File: src/rtl/lsu_arb_pkg.sv
// Shared types, region constants and access helpers for the LSU arbiter.
package lsu_arb_pkg;

  typedef enum logic [1:0] {
    SZ_B   = 2'b00,
    SZ_H   = 2'b01,
    SZ_W   = 2'b10,
    SZ_ILL = 2'b11
  } size_e;

  typedef enum logic [1:0] {
    IDLE = 2'b00,
    EXEC = 2'b01,
    WAIT = 2'b10
  } state_e;

  localparam logic [11:0] IO_BASE  = 12'h400;
  localparam logic [11:0] SW_BASE  = 12'h500;
  localparam logic [11:0] RSV_BASE = 12'h600;

  function automatic logic size_err(logic [1:0] size, logic [11:0] addr);
    return (size == SZ_ILL) ||
           ((size == SZ_H) && addr[0]) ||
           ((size == SZ_W) && (addr[1:0] != 2'b00));
  endfunction

  // LSU data arrives zero-masked, so only the signed cases need work.
  function automatic logic [31:0] ld_extend(logic [31:0] d, logic is_b, logic is_h, logic uns);
    logic [31:0] r;
    r = d;
    if (!uns && is_b)      r = {{24{d[7]}}, d[7:0]};
    else if (!uns && is_h) r = {{16{d[15]}}, d[15:0]};
    return r;
  endfunction

endpackage

File: src/rtl/lsu_arbiter_rr_arbiter.sv
// N-way one-hot grant; rotating priority pointer when RR_EN, else lowest index wins.
module rr_arbiter #(
  parameter int N     = 2,
  parameter bit RR_EN = 1'b1
) (
  input  logic                 clk_i,
  input  logic                 rst_ni,
  input  logic [N-1:0]         req_i,
  output logic [N-1:0]         gnt_o,
  output logic [$clog2(N)-1:0] gnt_idx_o
);

  localparam int IW = $clog2(N);

  logic [IW-1:0] ptr_q;
  logic [IW-1:0] j;
  logic          found;

  always_comb begin
    gnt_o     = '0;
    gnt_idx_o = '0;
    found     = 1'b0;
    j         = '0;
    for (int i = 0; i < N; i++) begin
      j = RR_EN ? IW'((int'(ptr_q) + i) % N) : IW'(i);
      if (!found && req_i[j]) begin
        found     = 1'b1;
        gnt_o[j]  = 1'b1;
        gnt_idx_o = j;
      end
    end
  end

  always_ff @(posedge clk_i or negedge rst_ni) begin
    if (!rst_ni) begin
      ptr_q <= '0;
    end else if (found) begin
      ptr_q <= (int'(gnt_idx_o) == N - 1) ? '0 : gnt_idx_o + 1'b1;
    end
  end

endmodule

File: src/rtl/lsu_arbiter.sv
// Shares one LSU between N_REQ requesters: registers one request, sequences the
// LSU controls over 1-2 cycles and returns one registered response pulse.
//   state | meaning
//   IDLE  | ready to accept; response pulse of previous access may be out
//   EXEC  | address issued; store enable for legal stores
//   WAIT  | load data returning from LSU, captured at end of cycle
module lsu_arbiter
  import lsu_arb_pkg::*;
#(
  parameter int N_REQ = 2,
  parameter bit RR_EN = 1'b1
) (
  input  logic                  clk_i,
  input  logic                  rst_ni,
  input  logic [N_REQ-1:0]      req_valid_i,
  output logic [N_REQ-1:0]      req_ready_o,
  input  logic [N_REQ-1:0]      req_we_i,
  input  logic [2*N_REQ-1:0]    req_size_i,
  input  logic [N_REQ-1:0]      req_uns_i,
  input  logic [12*N_REQ-1:0]   req_addr_i,
  input  logic [32*N_REQ-1:0]   req_wdata_i,
  output logic [N_REQ-1:0]      rsp_valid_o,
  output logic [31:0]           rsp_rdata_o,
  output logic                  rsp_err_o,
  output logic                  lsu_st_en_o,
  output logic                  lsu_ld_byte_o,
  output logic                  lsu_ld_halfword_o,
  output logic [11:0]           lsu_addr_o,
  output logic [31:0]           lsu_st_data_o,
  input  logic [31:0]           lsu_ld_data_i
);

  localparam int IW = $clog2(N_REQ);

  state_e state_q, state_d;
  logic [N_REQ-1:0] arb_req, gnt;
  logic [IW-1:0]    gnt_idx;
  logic             hs, rsp_load;

  logic        sel_we, sel_uns;
  logic [1:0]  sel_size;
  logic [11:0] sel_addr;
  logic [31:0] sel_wdata;

  logic          we_q, byte_q, half_q, uns_q, err_q;
  logic [11:0]   addr_q;
  logic [31:0]   wdata_q;
  logic [IW-1:0] idx_q;

  logic [N_REQ-1:0] rsp_valid_q;
  logic [31:0]      rsp_rdata_q;
  logic             rsp_err_q;

  assign arb_req = (state_q == IDLE) ? req_valid_i : '0;

  rr_arbiter #(.N(N_REQ), .RR_EN(RR_EN)) u_arb (
    .clk_i     (clk_i),
    .rst_ni    (rst_ni),
    .req_i     (arb_req),
    .gnt_o     (gnt),
    .gnt_idx_o (gnt_idx)
  );

  assign req_ready_o = gnt;
  assign hs          = |gnt;

  always_comb begin
    sel_we    = 1'b0;
    sel_uns   = 1'b0;
    sel_size  = '0;
    sel_addr  = '0;
    sel_wdata = '0;
    for (int i = 0; i < N_REQ; i++) begin
      if (gnt[i]) begin
        sel_we    = req_we_i[i];
        sel_uns   = req_uns_i[i];
        sel_size  = req_size_i[2*i +: 2];
        sel_addr  = req_addr_i[12*i +: 12];
        sel_wdata = req_wdata_i[32*i +: 32];
      end
    end
  end

  // Size is held pre-decoded so the LSU qualifiers read 0 out of reset.
  always_ff @(posedge clk_i or negedge rst_ni) begin
    if (!rst_ni) begin
      we_q    <= 1'b0;
      byte_q  <= 1'b0;
      half_q  <= 1'b0;
      uns_q   <= 1'b0;
      err_q   <= 1'b0;
      addr_q  <= '0;
      wdata_q <= '0;
      idx_q   <= '0;
    end else if (hs) begin
      we_q    <= sel_we;
      byte_q  <= (sel_size == SZ_B);
      half_q  <= (sel_size == SZ_H);
      uns_q   <= sel_uns;
      err_q   <= size_err(sel_size, sel_addr);
      addr_q  <= sel_addr;
      wdata_q <= sel_wdata;
      idx_q   <= gnt_idx;
    end
  end

  always_ff @(posedge clk_i or negedge rst_ni) begin
    if (!rst_ni) state_q <= IDLE;
    else         state_q <= state_d;
  end

  always_comb begin
    state_d  = state_q;
    rsp_load = 1'b0;
    case (state_q)
      IDLE: if (hs) state_d = EXEC;
      EXEC: begin
        if (we_q || err_q) begin
          state_d  = IDLE;
          rsp_load = 1'b1;
        end else begin
          state_d = WAIT;
        end
      end
      WAIT: begin
        state_d  = IDLE;
        rsp_load = 1'b1;
      end
      default: state_d = IDLE;
    endcase
  end

  always_ff @(posedge clk_i or negedge rst_ni) begin
    if (!rst_ni) begin
      rsp_valid_q <= '0;
      rsp_rdata_q <= '0;
      rsp_err_q   <= 1'b0;
    end else begin
      rsp_valid_q <= '0;
      if (rsp_load) begin
        rsp_valid_q <= N_REQ'(1) << idx_q;
        rsp_rdata_q <= (state_q == WAIT) ? ld_extend(lsu_ld_data_i, byte_q, half_q, uns_q) : '0;
        rsp_err_q   <= err_q;
      end
    end
  end

  // Decoded from the state register so reset drops it asynchronously.
  assign lsu_st_en_o       = (state_q == EXEC) && we_q && !err_q;
  assign lsu_ld_byte_o     = byte_q;
  assign lsu_ld_halfword_o = half_q;
  assign lsu_addr_o        = addr_q;
  assign lsu_st_data_o     = wdata_q;

  assign rsp_valid_o = rsp_valid_q;
  assign rsp_rdata_o = rsp_rdata_q;
  assign rsp_err_o   = rsp_err_q;

endmodule

File: config.mk
export PLATFORM = asap7
export DESIGN_NAME = lsu_arbiter
export DESIGN_NICKNAME = d
export VERILOG_FILES = /design/src/rtl/lsu_arb_pkg.sv /design/src/rtl/lsu_arbiter_rr_arbiter.sv /design/src/rtl/lsu_arbiter.sv
export SDC_FILE = /design/constraint.sdc
export NUM_CORES = 1
export LEC_CHECK = 0
export BUFFER_PORTS_ARGS = -buffer_cell BUFx4_ASAP7_75t_R
export CAP_MARGIN = 10
export CORE_ASPECT_RATIO = 0.9
export CORE_MARGIN = 2.5
export CORE_UTILIZATION = 45
export CORNER = TC
export CTS_BUF_LIST = BUFx8_ASAP7_75t_R
export DETAILED_ROUTE_END_ITERATION = 6
export PLACE_DENSITY = 0.77
export SLEW_MARGIN = 5
export SYNTH_ARGS = -nofsm -noshare
export SYNTH_HDL_FRONTEND = slang
export SYNTH_SLANG_ARGS = --single-unit
File: constraint.sdc
# times in ps, capacitances in fF
create_clock -name clk_i -period 610 [get_ports clk_i]
set_input_delay 122 -clock clk_i [delete_from_list [all_inputs] [get_ports clk_i]]
set_output_delay 122 -clock clk_i [all_outputs]
set_load 1 [all_outputs]
File: asap7_excerpts/config.mk
# From asap7/config.mk (excerpt)
# The design's config.mk overrides what is set with ?=.
export DONT_USE_CELLS          = *x1p*_ASAP7* *xp*_ASAP7*
export DONT_USE_CELLS          += SDF* ICG*
export IO_PLACER_H             ?= M4
export IO_PLACER_V             ?= M5
export MIN_ROUTING_LAYER       ?= M2
export MIN_CLK_ROUTING_LAYER   ?= M4
export MAX_ROUTING_LAYER       ?= M7
File: asap7_excerpts/tech.lef
# From asap7/lef/asap7_tech_1x_201209.lef (excerpt)
LAYER M2
  TYPE ROUTING ;
  DIRECTION HORIZONTAL ;
  WIDTH 0.018 ;
  PITCH 0.045 0.036 ;
END M2
LAYER M3
  TYPE ROUTING ;
  DIRECTION VERTICAL ;
  PITCH 0.036 ;
  WIDTH 0.018 ;
END M3
LAYER M4
  TYPE ROUTING ;
  DIRECTION HORIZONTAL ;
  PITCH 0.048 ;
  WIDTH 0.024 ;
END M4
LAYER M5
  TYPE ROUTING ;
  DIRECTION VERTICAL ;
  PITCH 0.048 ;
  WIDTH 0.024 ;
END M5
LAYER M6
  TYPE ROUTING ;
  DIRECTION HORIZONTAL ;
  PITCH 0.064 ;
  WIDTH 0.032 ;
END M6
LAYER M7
  TYPE ROUTING ;
  DIRECTION VERTICAL ;
  PITCH 0.064 ;
  WIDTH 0.032 ;
  TYPE ROUTING ;
  DIRECTION VERTICAL ;
END M7
# From asap7/lef/asap7sc7p5t_28_R_1x_220121a.lef (excerpt)
SITE asap7sc7p5t
  CLASS CORE ;
  SIZE 0.054 BY 0.270 ;
END asap7sc7p5t
File: asap7_excerpts/setRC.tcl
# From asap7/setRC.tcl (excerpt)
# Resistance in kohm and capacitance in fF, per um of wire. Final timing uses extracted values instead.
set_layer_rc -layer M2 -resistance 4.62311E-02 -capacitance 1.84542E-01
set_layer_rc -layer M3 -resistance 3.63251E-02 -capacitance 1.53955E-01
set_layer_rc -layer M4 -resistance 2.03083E-02 -capacitance 1.89434E-01
set_layer_rc -layer M5 -resistance 1.93005E-02 -capacitance 1.71593E-01
set_layer_rc -layer M6 -resistance 1.18619E-02 -capacitance 1.76146E-01
set_layer_rc -layer M7 -resistance 1.25311E-02 -capacitance 1.47030E-01
set_wire_rc -signal -resistance 3.23151E-02 -capacitance 1.73323E-01
set_wire_rc -clock -resistance 5.13971E-02 -capacitance 1.44549E-01
File: asap7_excerpts/cells.lib
/* Parts of the Liberty data used for synthesis and timing (excerpt, values as in the source).
   Cells: for some kinds of gate, the type with the most instances after synthesis (run 1). Some
   cells of the worst setup path after synthesis (run 1) are included. Delay tables are given for
   some arcs of that path, cut to the rows and columns near its slews and loads. Units and nominal
   conditions, the same in each file, are given once. Everything else is left out. */
/* asap7/lib/NLDM/asap7sc7p5t_AO_RVT_TT_nldm_211120.lib.gz */
library (asap7sc7p5t_AO_RVT_TT_nldm_211120) {
  delay_model : table_lookup;
  capacitive_load_unit (1,ff);
  leakage_power_unit : "1pW";
  time_unit : "1ps";
  voltage_unit : "1V";
  nom_temperature : 25;
  nom_voltage : 0.7;
  operating_conditions (PVT_0P7V_25C) {
    process : 1;
    temperature : 25;
    voltage : 0.7;
  }
  cell (AO221x1_ASAP7_75t_R) {
    area : 0.1458;
    leakage_power () {
      value : 116.07;
    }
    pin (Y) {
      direction : output;
      function : "(A1 * A2) + (B1 * B2) + (C)";
      max_capacitance : 46.08;
    }
    pin (A1) {
      direction : input;
      capacitance : 0.47191;
    }
    pin (A2) {
      direction : input;
      capacitance : 0.437606;
    }
    pin (B1) {
      direction : input;
      capacitance : 0.517836;
    }
    pin (B2) {
      direction : input;
      capacitance : 0.484954;
    }
    pin (C) {
      direction : input;
      capacitance : 0.481658;
    }
  }
}
/* asap7/lib/NLDM/asap7sc7p5t_INVBUF_RVT_TT_nldm_220122.lib.gz */
library (asap7sc7p5t_INVBUF_RVT_TT_nldm_211120) {
  lu_table_template (delay_template_7x7_x1) {
    variable_1 : input_net_transition;
    variable_2 : total_output_net_capacitance;
  }
  cell (BUFx2_ASAP7_75t_R) {
    area : 0.0729;
    pin (Y) {
      direction : output;
      function : "A";
      max_capacitance : 92.16;
      timing () {
        related_pin : "A";
        timing_sense : positive_unate;
        timing_type : combinational;
        cell_rise (delay_template_7x7_x1) {
          index_1 ("20, 40");
          index_2 ("1.44, 2.88, 5.76, 11.52");
          values ( \
            "22.2077, 25.515, 31.5351, 43.0399", \
            "27.6291, 31.04, 37.1229, 48.6769" \
          );
        }
      }
    }
    pin (A) {
      direction : input;
      capacitance : 0.534279;
    }
  }
  cell (INVx1_ASAP7_75t_R) {
    area : 0.04374;
    leakage_power () {
      value : 51.1588;
    }
    pin (Y) {
      direction : output;
      function : "!A";
      max_capacitance : 46.08;
    }
    pin (A) {
      direction : input;
      capacitance : 0.619928;
    }
  }
}
/* asap7/lib/NLDM/asap7sc7p5t_OA_RVT_TT_nldm_211120.lib.gz */
library (asap7sc7p5t_OA_RVT_TT_nldm_211120) {
  cell (OA21x2_ASAP7_75t_R) {
    area : 0.10206;
    leakage_power () {
      value : 177.822;
    }
    pin (Y) {
      direction : output;
      function : "(A1 * B) + (A2 * B)";
      max_capacitance : 92.16;
    }
    pin (A1) {
      direction : input;
      capacitance : 0.554684;
    }
    pin (A2) {
      direction : input;
      capacitance : 0.584891;
    }
    pin (B) {
      direction : input;
      capacitance : 0.572654;
    }
  }
}
/* asap7/lib/NLDM/asap7sc7p5t_SEQ_RVT_TT_nldm_220123.lib */
library (asap7sc7p5t_SEQ_RVT_TT_nldm_220123) {
  cell (DFFASRHQNx1_ASAP7_75t_R) {
    area : 0.37908;
    leakage_power () {
      value : 288.555;
    }
    pin (QN) {
      direction : output;
      function : "IQN";
      max_capacitance : 46.08;
    }
    pin (CLK) {
      direction : input;
      capacitance : 0.462899;
    }
    pin (D) {
      direction : input;
      capacitance : 0.561679;
    }
    pin (RESETN) {
      direction : input;
      capacitance : 0.73979;
    }
    pin (SETN) {
      direction : input;
      capacitance : 1.07945;
    }
    ff (IQN,IQNN) {
      clear : "!SETN";
      clocked_on : "CLK";
      next_state : "!D";
      preset : "!RESETN";
    }
  }
}
/* asap7/lib/NLDM/asap7sc7p5t_SIMPLE_RVT_TT_nldm_211120.lib.gz */
library (asap7sc7p5t_SIMPLE_RVT_TT_nldm_211120) {
  lu_table_template (delay_template_7x7_x1) {
    variable_1 : input_net_transition;
    variable_2 : total_output_net_capacitance;
  }
  cell (AND3x1_ASAP7_75t_R) {
    area : 0.08748;
    pin (Y) {
      direction : output;
      function : "(A * B * C)";
      max_capacitance : 46.08;
      timing () {
        related_pin : "C";
        timing_sense : positive_unate;
        timing_type : combinational;
        cell_rise (delay_template_7x7_x1) {
          index_1 ("10, 20, 40");
          index_2 ("1.44, 2.88, 5.76");
          values ( \
            "28.0267, 34.4878, 46.3021", \
            "29.7683, 36.2138, 48.0218", \
            "32.7618, 39.3041, 51.1692" \
          );
        }
      }
    }
    pin (A) {
      direction : input;
      capacitance : 0.589755;
    }
    pin (B) {
      direction : input;
      capacitance : 0.553015;
    }
    pin (C) {
      direction : input;
      capacitance : 0.55229;
    }
  }
  cell (NAND2x1_ASAP7_75t_R) {
    area : 0.08748;
    pin (Y) {
      direction : output;
      function : "(!A) + (!B)";
      max_capacitance : 46.08;
      timing () {
        related_pin : "B";
        timing_sense : negative_unate;
        timing_type : combinational;
        cell_rise (delay_template_7x7_x1) {
          index_1 ("5, 10");
          index_2 ("0.72, 1.44");
          values ( \
            "8.419, 11.4826", \
            "10.162, 13.1686" \
          );
        }
      }
    }
    pin (A) {
      direction : input;
      capacitance : 0.990183;
    }
    pin (B) {
      direction : input;
      capacitance : 0.990331;
    }
  }
}
### After elaboration in Yosys (flattened, before gate mapping)

Index checks and enable logic that the tools add are counted.
W data, S select, Z words.

* reduce and logical (&&, ||, !) cells: 19
* bitwise gates (word level): 1
* add/sub/neg operators: 2
* multiply operators: 0
* eq/ne operators: 6
* divide/modulo/power cells: 0
* shift-type cells: 1
* muxes and demuxes: 35
* magnitude comparators: 4

Operator list (number)
* $mux W32: 5
* $mux W12: 2
* $mux W1: 16
* $mux W2: 8
* $logic_and A1 B1 Y1: 9
* $eq A2 B2 Y1 const B: 3
* $eq A2 B1 Y1 const B: 2
* $logic_not A2 Y1: 2
* $lt A1 B2 Y1 const B: 2
* $pmux W2 S2: 1
* $logic_not A1 Y1: 3
* $logic_or A1 B1 Y1: 3
* $add A1 B1 Y1 const B: 2
* $demux W1 S1: 2
* $ge A1 B1 Y1 const B: 2
* $ne A2 B2 Y1 const B: 1
* $or A2 B2 Y2: 1
* $pmux W1 S2: 1
* $reduce_bool A2 Y1: 1
* $reduce_or A2 Y1: 1
* $shl A1 B1 Y2 const A: 1

* bits in writable memories: 0
* logic and storage cells: 81
* bits in latches: 0
* bits of input ports: 132
* memory bits (read-only): 0
* output and inout port bits: 84
* bits in registers: 88
* memories: 0

### Longest topological paths before layout

Gate-level depths: netlist (run 1).

* depth after elaboration: 14
* mapped depth: 7
* depth with buffers taken out: 5

### Hierarchy

A second synthesis (run 1) with hierarchy kept.

* cell total of the unflattened synthesis: 488
* area total of the unflattened synthesis: 66.441 um^2

Modules (own cells, without submodules)
* lsu_arbiter: sequential area each 32.980 um^2, area each 65.391 um^2, times used 1, cells an instance 480
* rr_arbiter: sequential area each 0.379 um^2, area each 1.050 um^2, times used 1, cells an instance 8

### Least setup slack after synthesis (run 1)

No wires, ideal clock.

* path type: input to output
* from: input port req_valid_i[0]
* to: output port req_ready_o[1]
* path slack: 268.7 ps
* data required time: 488.0 ps
* cell stages on the path: 4
* arrival: 219.3 ps
* buffers on the path: 2
* cells stage by stage: NAND2x1 -> AND3x1 -> BUFx2 -> BUFx2

* longest elaborated chain between the ends: 7
* elaborated cells between the ends (all ways): 11
* those cells by class: 8 x mux; 1 x bitwise; 2 x reduce/logical

Ends and longest elaborated chain
* from (decl): line lsu_arbiter.sv:15 `input logic [N_REQ-1:0] req_valid_i,`
* $mux W2 (*): line lsu_arbiter.sv:54 `assign arb_req = (state_q == IDLE) ? req_valid_i : '0;`
* $mux W1 (implied by the code) (2 in series): line lsu_arbiter_rr_arbiter.sv:26 `if (!found && req_i[j]) begin`
* $mux W1: line lsu_arbiter_rr_arbiter.sv:26
* $logic_not A1 Y1: line lsu_arbiter_rr_arbiter.sv:26
* $logic_and A1 B1 Y1: line lsu_arbiter_rr_arbiter.sv:26
* $mux W2 (*): line lsu_arbiter_rr_arbiter.sv:26
* to (decl): line lsu_arbiter.sv:16 `output logic [N_REQ-1:0] req_ready_o,`

Mark *: on every way between the ends. The rest lies on a longest branch, timed or not. The select of a mux whose other input is x is not followed.

### Worst setup path after layout (run 1)

* from: register state_q[0]
* to: output port req_ready_o[0]

* longest elaborated chain between the ends: 8
* elaborated cells between the ends (all ways): 12
* those cells by class: 8 x mux; 1 x bitwise; 3 x reduce/logical

Ends and longest elaborated chain
* from (decl): line lsu_arbiter.sv:35 `state_e state_q, state_d;`
* from (signal assigned): line lsu_arbiter.sv:109 `else state_q <= state_d;`
* $logic_not A2 Y1 (*): line lsu_arbiter.sv:54
* $mux W2 (*): line lsu_arbiter.sv:54
* $mux W1 (implied by the code) (2 in series): line lsu_arbiter_rr_arbiter.sv:26
* $mux W1: line lsu_arbiter_rr_arbiter.sv:26
* $logic_not A1 Y1: line lsu_arbiter_rr_arbiter.sv:26
* $logic_and A1 B1 Y1: line lsu_arbiter_rr_arbiter.sv:26
* $mux W2 (*): line lsu_arbiter_rr_arbiter.sv:26

Marked as above.

### Use of the excerpt's cells after synthesis (run 1)

Cells by type
* INVx1: number 94, area 4.112 um^2
* DFFASRHQNx1: number 88, area 33.359 um^2
* OA21x2: number 47, area 4.797 um^2
* AO221x1: number 44, area 6.415 um^2
* BUFx2: number 26, area 1.895 um^2
* NAND2x1: number 8, area 0.700 um^2
* AND3x1: number 5, area 0.437 um^2
* other types (15): number 82, area 8.981 um^2
* all cells: number 394, area 60.697 um^2

### Cell delays on the worst setup path before layout (run 1)

No wires, ideal clock.

* path type: input to output
* input arrival: 122.0 ps

Arc by arc
* NAND2x1: timing arc B to Y, edges fall to rise, slew at the input 0.0 ps, fanout 2, load 1.10 fF, arc delay 8.3 ps
* AND3x1: timing arc C to Y, edges rise to rise, slew at the input 22.9 ps, fanout 4, load 2.23 fF, arc delay 33.7 ps
* BUFx2: timing arc A to Y, edges rise to rise, slew at the input 25.5 ps, fanout 10, load 5.30 fF, arc delay 32.1 ps
* BUFx2: timing arc A to Y, edges rise to rise, slew at the input 27.1 ps, fanout 1, load 1.00 fF, arc delay 23.1 ps

* arrival: 219.3 ps
* data required time: 488.0 ps
* path slack: 268.7 ps

==> flow_summary.toml, run 1 <==
[clock_network]
holdBufCountCts = 0
cts_root_buf = "BUFx8"
clkTransAtPathRegs_ps = 17
htree_num_levels = 3
cts-resized-gates = 0
clock_latency_ps = 54
tritoncts = "built"
clock_sinks = 88
cts_made_buffers = 9
cts_setup_buffers = 0
cts_max_path_buffers = 2

[yosys]
synthCells = 394
synth_compound_area_share_pct = 31.37
yosys.area.top_type = "DFFASRHQNx1"
synth_cell_types = 22
synth_area_leaders = "DFFASRHQNx1 55%, AO221x1 11%, OA21x2 7.9%"
async_flop_share_pct = 100.0
synth-main-ff-cell = "DFFASRHQNx1"
yosys.area_share.adder_pct = 0
synth_comb_area_leader = "compound AO/OA/AOI/OAI gates"
yosys.area.top_type_share_pct = 54.96
synth.most_common_cell = "INVx1"
synth_xor_area_share_pct = 0
yosys.area_share.simple_pct = 2.931
seq_area_frac_synth_pct = 54.96
synth-seq-cells = 88
syn_area_um2 = 60.70
synthTopCellsByCount = "94 x INVx1, 88 x DFFASRHQNx1, 47 x OA21x2, 44 x AO221x1, 27 x AO21x1"
syn_avg_cell_area_um2 = 0.1541
ys_warn_count = 1

[drt]
m3WireLength_um = 688
drcViolationCount = 0
wl_per_cell_um = 2.411
totalWireLength_um = 1847
m2_length_um = 583
drt_iter0_markers = 145
antenna_left = 0
wl_m4_um = 400
via_per_inst = 6.655
drt-pass1-iter-count = 4
top_layer_used = "M5"
vias = 5098

[timing]
hold_viol = 0
finalCritPeriodShare_pct = 78.65
worst_pin_slew_ps = 213.4
finalWorstSetupSlack_ps = 130.2
rsz0062_at_grt = "no"
min_period_ps = 479.8
relSlewSlack_pct = 33.31
finalSetupViolations = 0
skew_ps = 3.413
fmax_ghz = 2.084
slew_violations = 0
tns_ps = 0

[setup_path]
critPathSlowestCell = "DFFASRHQNx1"
worst_ep_required_time_ps = 488
arrival_ps = 358
path_cells = "AND2x4 -> OA211x2 -> BUFx4"
path_class = "register to primary output"
r2r-start = "state_q[0]"
r2r_slack_ps = 237
end_kind = "primary output"
max_stage_delay_ps = 108
worstPathMaxFanout = 50
ff2ff_path_depth = 5
start_kind = "register"
crit_start = "state_q[0]"
r2r_end = "err_q"

[global_route]
grt_max_degree = 89
track_usage_pct = 7.918
first_global_vias = 4915
grt_overflow = 0
grt_pass1_wl_um = 2760

[placed_design]
portBuffers = 215
placed_area_um2 = 86.88
place.gp.congestion = 0.5577
dpl.cell_count = 750
place_ws_ps = 182.9
dp_hpwl_um = 1482

[run_status]
status = "completed"

[floorplan]
num_rows = 40
dieArea_um2 = 276.2
ioPinCount = 216
dieHeight_um = 16.02
core_area_um2 = 131.8
initial_core_util_pct = 46.05
die_x_um = 17.24

[cells_and_area]
fin_cells = 766
fill_cells = 699
syn2layout_area_growth_pct = 46.98
design_area_um2 = 89.22
final_util_pct = 67.69
drive_gt1_share_pct = 41.55
antenna_cells = 0
finalNetCount = 813

[power_and_ir_drop]
clkPwrFrac_pct = 13.1
p_leak_nw = 63.97
vdd_drop_max_uv = 3980
pwr-share-comb_pct = 54.6
p_seq_share_pct = 32.3
powerDensity_mw_per_mm2 = 10620
switching_share_pct = 33.89
power.internal_mw = 0.6264
power.switching_mw = 0.3211

[worst_hold_path]
hold_start = "lsu_ld_halfword_o"
whs_endpoint = "lsu_ld_halfword_o"
hp-class = "register to register"
hold_depth = 1

[flow_run]
cap_violations = 0
logic make-up after synthesis:
logic type             Yosys count
AOI/OAI and AO/OA              162
buffers and inverters          124
DFF                             88
and+or+nand+nor                 19
other                            1
cell type report:
| cell class | instances | area [µm²] | area share (%) |
|---|---|---|---|
| inverters | 94 | 4.112 | 4.609 |
| well taps | 80 | 2.333 | 2.615 |
| repair buffers | 219 | 22.41 | 25.12 |
| multi-input cells | 181 | 20.82 | 23.34 |
| clock buffers | 12 | 2.100 | 2.353 |
| flip-flops and latches | 88 | 33.36 | 37.39 |
| clock inverters | 4 | 0.2333 | 0.2615 |
| tie cells | 88 | 3.849 | 4.314 |
power groups by stage:
stage	Combinational (mW)	Sequential (mW)	Clock, mW
2_1_floorplan	0.347	0.302	0
3_3_place_gp	0.509	0.309	0
3_5_place_dp	0.521	0.310	0
4_1_cts	0.523	0.306	0.126
5_1_grt	0.547	0.310	0.131
6_report	0.517	0.306	0.125
worst max-delay path: cells and delay by family (launching register included):
family | cells | cell delay [ps]
AOI/OAI and AO/OA | 1 | 91
buffers and inverters | 1 | 59
DFF | 1 | 108
and+or+nand+nor | 1 | 43
how the worst max path moves through the flow:
stage                     depth (start not counted)             end  slack [ps]
final                                             3  req_ready_o[0]         130
after detailed placement                          4  req_ready_o[0]         183
after global routing                              3  req_ready_o[0]         117
after floorplan                                   4  req_ready_o[1]         269
after global placement                            4  req_ready_o[0]         186
after CTS                                         3  req_ready_o[0]         130
through the flow:
stage,total power [mW],hold WS [ps]
2_1_floorplan,0.6488,55.19
3_3_place_gp,0.8180,60.12
3_5_place_dp,0.8306,60.36
4_1_cts,0.9551,59.94
5_1_grt,0.9879,61.87
6_report,0.9476,59.83
registers in the layout, indices dropped and copies added, names as in the netlist, 2 cells and up:
name           cells
lsu_st_data_o     32
rsp_rdata_o       32
lsu_addr_o        12
rsp_valid_o        2
state_q            2
layout by cell type, fill, tap and decap left out:
master,instances
BUFx4,215
INVx1,96
DFFASRHQNx1,88
TIEHIx1,88
OA21x2,47
AO221x1,44
AO21x1,27
AO22x1,17
AO32x1,17
BUFx8,12
NAND2x1,8
AND3x1,5
NOR2x1,3
AOI21x1,3
BUFx3,3
OA211x2,2
OAI21x1,2
AOI22x1,2
INVx3,2
AND2x4,1
AND2x2,1
OAI22x1,1
NAND2x2,1
BUFx10,1
metal layers:
layer	global-route usage, %	up-vias
M7	0	-
M3	12.38	472
M1	-	1857
M4	8.119	115
M6	0	0
M5	4.884	0
M2	14.62	2654
Note: power is estimated with default switching activity, not from simulation.
==> run 2, diff against run 1 <==
==> constraint.sdc (replaced) <==
# times in ps, capacitances in fF
create_clock -name clk_i -period 500 [get_ports clk_i]
set_input_delay 100 -clock clk_i [delete_from_list [all_inputs] [get_ports clk_i]]
set_output_delay 100 -clock clk_i [all_outputs]
set_load 1 [all_outputs]
==> run 2 against run 1 <==
Critical path depth is the same. Core utilization grew 0.077 points. Cell area grew 0.11%. Largest cell class unchanged. Via count grew 0.80%. Non-clock buffer count grew 2. First-iteration DRC count grew 19%. Power grew 22%. Clock power grew 22%. Global-route usage grew 0.11 points.
==> flow_summary.toml, run 2 (synthesis gave the netlist of run 1 again) <==
[power_and_ir_drop]
vdd_drop_max_uv = 5149
p_leak_nw = 64.06
powerDensity_mw_per_mm2 = 12980

[timing]
slew_violations = 0
hold_viol = 0
rsz0062_at_grt = "no"
worst_pin_slew_ps = 245.9
fmax_ghz = 2.380
skew_ps = 3.484
finalCritPeriodShare_pct = 84.03
finalSetupViolations = 0
tns_ps = 0
relSlewSlack_pct = 23.15
min_period_ps = 420.2

[global_route]
grt_pass1_wl_um = 2794
busiest_layer = "M2"
grt_max_degree = 89
track_usage_pct = 8.030
m4_usage_pct = 7.824
grt_overflow = 0
first_global_vias = 4903
grt.m3_usage_pct = 12.83
use_m2_pct = 14.59

[clock_network]
cts-resized-gates = 0
clock_latency_ps = 54
tritoncts = "built"
htree_num_levels = 3
holdBufCountCts = 0
clkTransAtPathRegs_ps = 16
clock_sinks = 88
cts_setup_buffers = 0
cts_made_buffers = 9
cts_root_buf = "BUFx8"
cts_max_path_buffers = 2

[floorplan]
dieHeight_um = 16.02
num_rows = 40
ioPinCount = 216
core_area_um2 = 131.8
dieArea_um2 = 276.2
initial_core_util_pct = 46.05
die_x_um = 17.24

[run_status]
status = "completed"

[worst_hold_path]
hp-class = "register to register"
hold_depth = 1

[drt]
drcViolationCount = 0
drt-pass1-iter-count = 4
wl_per_cell_um = 2.451
totalWireLength_um = 1882
antenna_left = 0
vias = 5139
via_per_inst = 6.691
drt_iter0_markers = 173

[placed_design]
place.gp.congestion = 0.5728
dpl.cell_count = 752
portBuffers = 215
placed_area_um2 = 87.00
dp_hpwl_um = 1506

[cells_and_area]
fill_cells = 666
antenna_cells = 0
final_cell_mix = "215 x BUFx4, 95 x INVx1, 88 x DFFASRHQNx1, 88 x TIEHIx1, 47 x OA21x2"
final_util_pct = 67.77
final_common_cell = "BUFx4"
drive_gt1_share_pct = 41.86
design_area_um2 = 89.32
syn2layout_area_growth_pct = 47.15
fin_cells = 768
finalNetCount = 815

[setup_path]
worstPathMaxFanout = 28
start_kind = "register"
ff2ff_path_depth = 6
end_kind = "primary output"
arrival_ps = 320
worst_ep_required_time_ps = 400
path_class = "register to primary output"

[flow_run]
cap_violations = 0
[run 2: cell count changes in the layout (fill, tap and decap cells not counted), sizes merged]
cell	change
BUF	+2
[run 2: area by class of cell]
cell class | count | area (µm²) | area share [%]
clock buffers | 12 | 2.100 | 2.351
clock inverters | 4 | 0.2187 | 0.2449
inverters | 94 | 4.112 | 4.603
multi-input cells | 181 | 20.82 | 23.31
flip-flops and latches | 88 | 33.36 | 37.35
well taps | 80 | 2.333 | 2.612
tie cells | 88 | 3.849 | 4.309
repair buffers | 221 | 22.53 | 25.22
[run 2: report_power, final]
group | internal [mW] | switching, mW | total, mW
combinational | 0.349 | 0.285 | 0.633
clock | 0.0830 | 0.0689 | 0.152
sequential | 0.332 | 0.0417 | 0.374
total | 0.764 | 0.395 | 1.16
[run 2: per-layer routing]
layer / vias to the layer above / routed length, µm / part of all wire [%]
M3: 419 / 740 / 39
M2: 2748 / 581 / 31
M5: 2 / 184 / 9.8
M4: 109 / 376 / 20
M7: - / 0 / 0
M6: 0 / 0 / 0
M1: 1861 / - / -
[run 2: critical path, stage by stage, from the launching register on]
cell         delay [ps]
DFFASRHQNx1         108
AND2x4               43
OA211x2              67
BUFx4                46
[run 2: metrics by stage]
| step | hold slack [ps] | power, mW | setup WS [ps] |
|---|---|---|---|
| floorplan | 55.19 | 0.7915 | 202.7 |
| global placement | 57.57 | 0.9998 | 138.6 |
| detailed placement | 62.59 | 1.014 | 129.6 |
| CTS | 62.21 | 1.166 | 79.24 |
| global route | 64.82 | 1.206 | 66.68 |
| finish | 62.00 | 1.159 | 79.83 |
[run 2: final timing paths]
| check | from | endpoint | slack, ps |
|---|---|---|---|
| setup / recovery | state_q[0] | req_ready_o[0] | 80 |
| hold / removal | lsu_ld_halfword_o | lsu_ld_halfword_o | 62 |
| setup reg to reg | state_q[0] | err_q | 129 |
| hold reg to reg | lsu_ld_halfword_o | lsu_ld_halfword_o | 62 |
| max in group asynchronous | rst_ni | lsu_st_data_o[11] | 356 |
| min in group asynchronous | rst_ni | rsp_rdata_o[26] | 75 |
==> run 3, diff against run 2 <==
==> constraint.sdc (replaced) <==
# times in ps, capacitances in fF
create_clock -name clk_i -period 390 [get_ports clk_i]
set_input_delay 78 -clock clk_i [delete_from_list [all_inputs] [get_ports clk_i]]
set_output_delay 78 -clock clk_i [all_outputs]
set_load 1 [all_outputs]
==> run 3 against run 2 <==
Clock skew fell by 0.32 ps. Final cell count rose by 0.52%. Critical endpoint is now req_ready_o[1]. Sequential cell count is the same. Sequential share of layout area is 0.073 points lower. First-iteration DRC count is 12% higher.
==> flow_summary.toml, run 3 (synthesis gave the netlist of run 1 again) <==
[clock_network]
cts_root_buf = "BUFx8"
htree_num_levels = 3
cts_setup_buffers = 0
clkTransAtPathRegs_ps = 17
holdBufCountCts = 0
cts_max_path_buffers = 2
clock_sinks = 88
tritoncts = "built"
cts-resized-gates = 0
cts_made_buffers = 9
clock_latency_ps = 54

[power_and_ir_drop]
power_mw = 1.478
p_leak_nw = 64.34
vdd_drop_max_uv = 5147
powerDensity_mw_per_mm2 = 16520

[cells_and_area]
fill_cells = 745
finalNetCount = 819
multi_input_area_um2 = 20.82
seq_area_um2 = 33.36
drive_gt1_share_pct = 42.05
antenna_cells = 0
final_common_cell = "BUFx4"
syn2layout_area_growth_pct = 47.44
final_cell_mix = "215 x BUFx4, 96 x INVx1, 88 x DFFASRHQNx1, 88 x TIEHIx1, 47 x OA21x2"
design_area_um2 = 89.49
final_util_pct = 67.90

[setup_path]
end_kind = "primary output"
critPathSlowestCell = "DFFASRHQNx1"
path_class = "register to primary output"
r2r-start = "u_arb.ptr_q"
worstPathMaxFanout = 13
worst_ep_required_time_ps = 312
arrival_ps = 266
max_stage_delay_ps = 73
r2r_slack_ps = 84
r2r_end = "lsu_st_data_o[8]"
path_cells = "NAND2x1 -> AND3x1 -> BUFx4"
ff2ff_path_depth = 5
start_kind = "register"

[timing]
hold_viol = 0
finalCritPeriodShare_pct = 88.13
rsz0062_at_grt = "no"
min_period_ps = 343.7
skew_ps = 3.164
finalWorstSetupSlack_ps = 46.28
worst_pin_slew_ps = 244.1
finalSetupViolations = 0
relSlewSlack_pct = 23.73
fmax_ghz = 2.909
slew_violations = 0
tns_ps = 0

[placed_design]
portBuffers = 215
placed_area_um2 = 87.29
place_ws_ps = 66.53
place.gp.congestion = 0.5465
dp_hpwl_um = 1528

[global_route]
grt_pass1_wl_um = 2802
grt_overflow = 0
first_global_vias = 4831
grt_max_degree = 89
track_usage_pct = 8.155

[drt]
drt-pass1-iter-count = 4
wl_per_cell_um = 2.481
totalWireLength_um = 1915
vias = 5109
m2_length_um = 596
drcViolationCount = 0
wl_m4_um = 404
m3WireLength_um = 750
drt_iter0_markers = 194
antenna_left = 0
via_per_inst = 6.618

[floorplan]
ioPinCount = 216
die_x_um = 17.24
num_rows = 40
initial_core_util_pct = 46.05
dieArea_um2 = 276.2
dieHeight_um = 16.02
core_area_um2 = 131.8

[flow_run]
cap_violations = 0

[run_status]
status = "completed"

[worst_hold_path]
hp-class = "primary input to async pin"
[run 3: cell count changes in the layout (fill, tap and decap cells not counted)]
| cell | delta |
|---|---|
| BUFx3 | +5 |
| INVx3 | +1 |
| BUFx6f | -1 |
| BUFx8 | -1 |
| INVx1 | +1 |
| INVx2 | -1 |
[run 3: critical path: cells and delay by family (launching register included)]
kind	cells	cell delay, ps
flops	1	73
simple gates	2	89
buf+inv	1	47
[run 3: how the worst max path moves through the flow]
stage / from / endpoint / cells after the start
2_1_floorplan: state_q[0] / req_ready_o[1] / 5
3_3_place_gp: req_valid_i[0] / lsu_st_data_o[10] / 6
3_5_place_dp: req_valid_i[0] / lsu_st_data_o[2] / 6
4_1_cts: u_arb.ptr_q / req_ready_o[1] / 3
5_1_grt: u_arb.ptr_q / req_ready_o[1] / 3
6_report: u_arb.ptr_q / req_ready_o[1] / 3
[run 3: routing by layer]
layer	vias up	GRT usage, %	part of all wire (%)
M5	0	4.625	8.6
M6	0	0	0
M3	441	13.15	39
M1	1869	-	-
M7	-	0	0
M4	113	8.049	21
M2	2686	15.23	31
[run 3: where the power goes]
group	switching, mW	internal (mW)	total (mW)
logic	0.370	0.449	0.819
clock network	0.0875	0.0987	0.186
registers	0.0471	0.426	0.473
total	0.504	0.974	1.48
[run 3: final cells by class]
class	instances	area share, %
clock buffers	11	2.151
clock inverters	5	0.3095
inverters	94	4.594
multi-input cells	181	23.26
flip-flops and latches	88	37.28
well taps	80	2.607
tie cells	88	4.301
repair buffers	225	25.50
[run 3: per-stage QoR]
stage                     hold slack [ps]  instances
after detailed placement            60.91        756
after floorplan                     55.19        481
after CTS                           52.24        772
after global routing                52.00        772
final                               48.44        772
after global placement              60.11        756
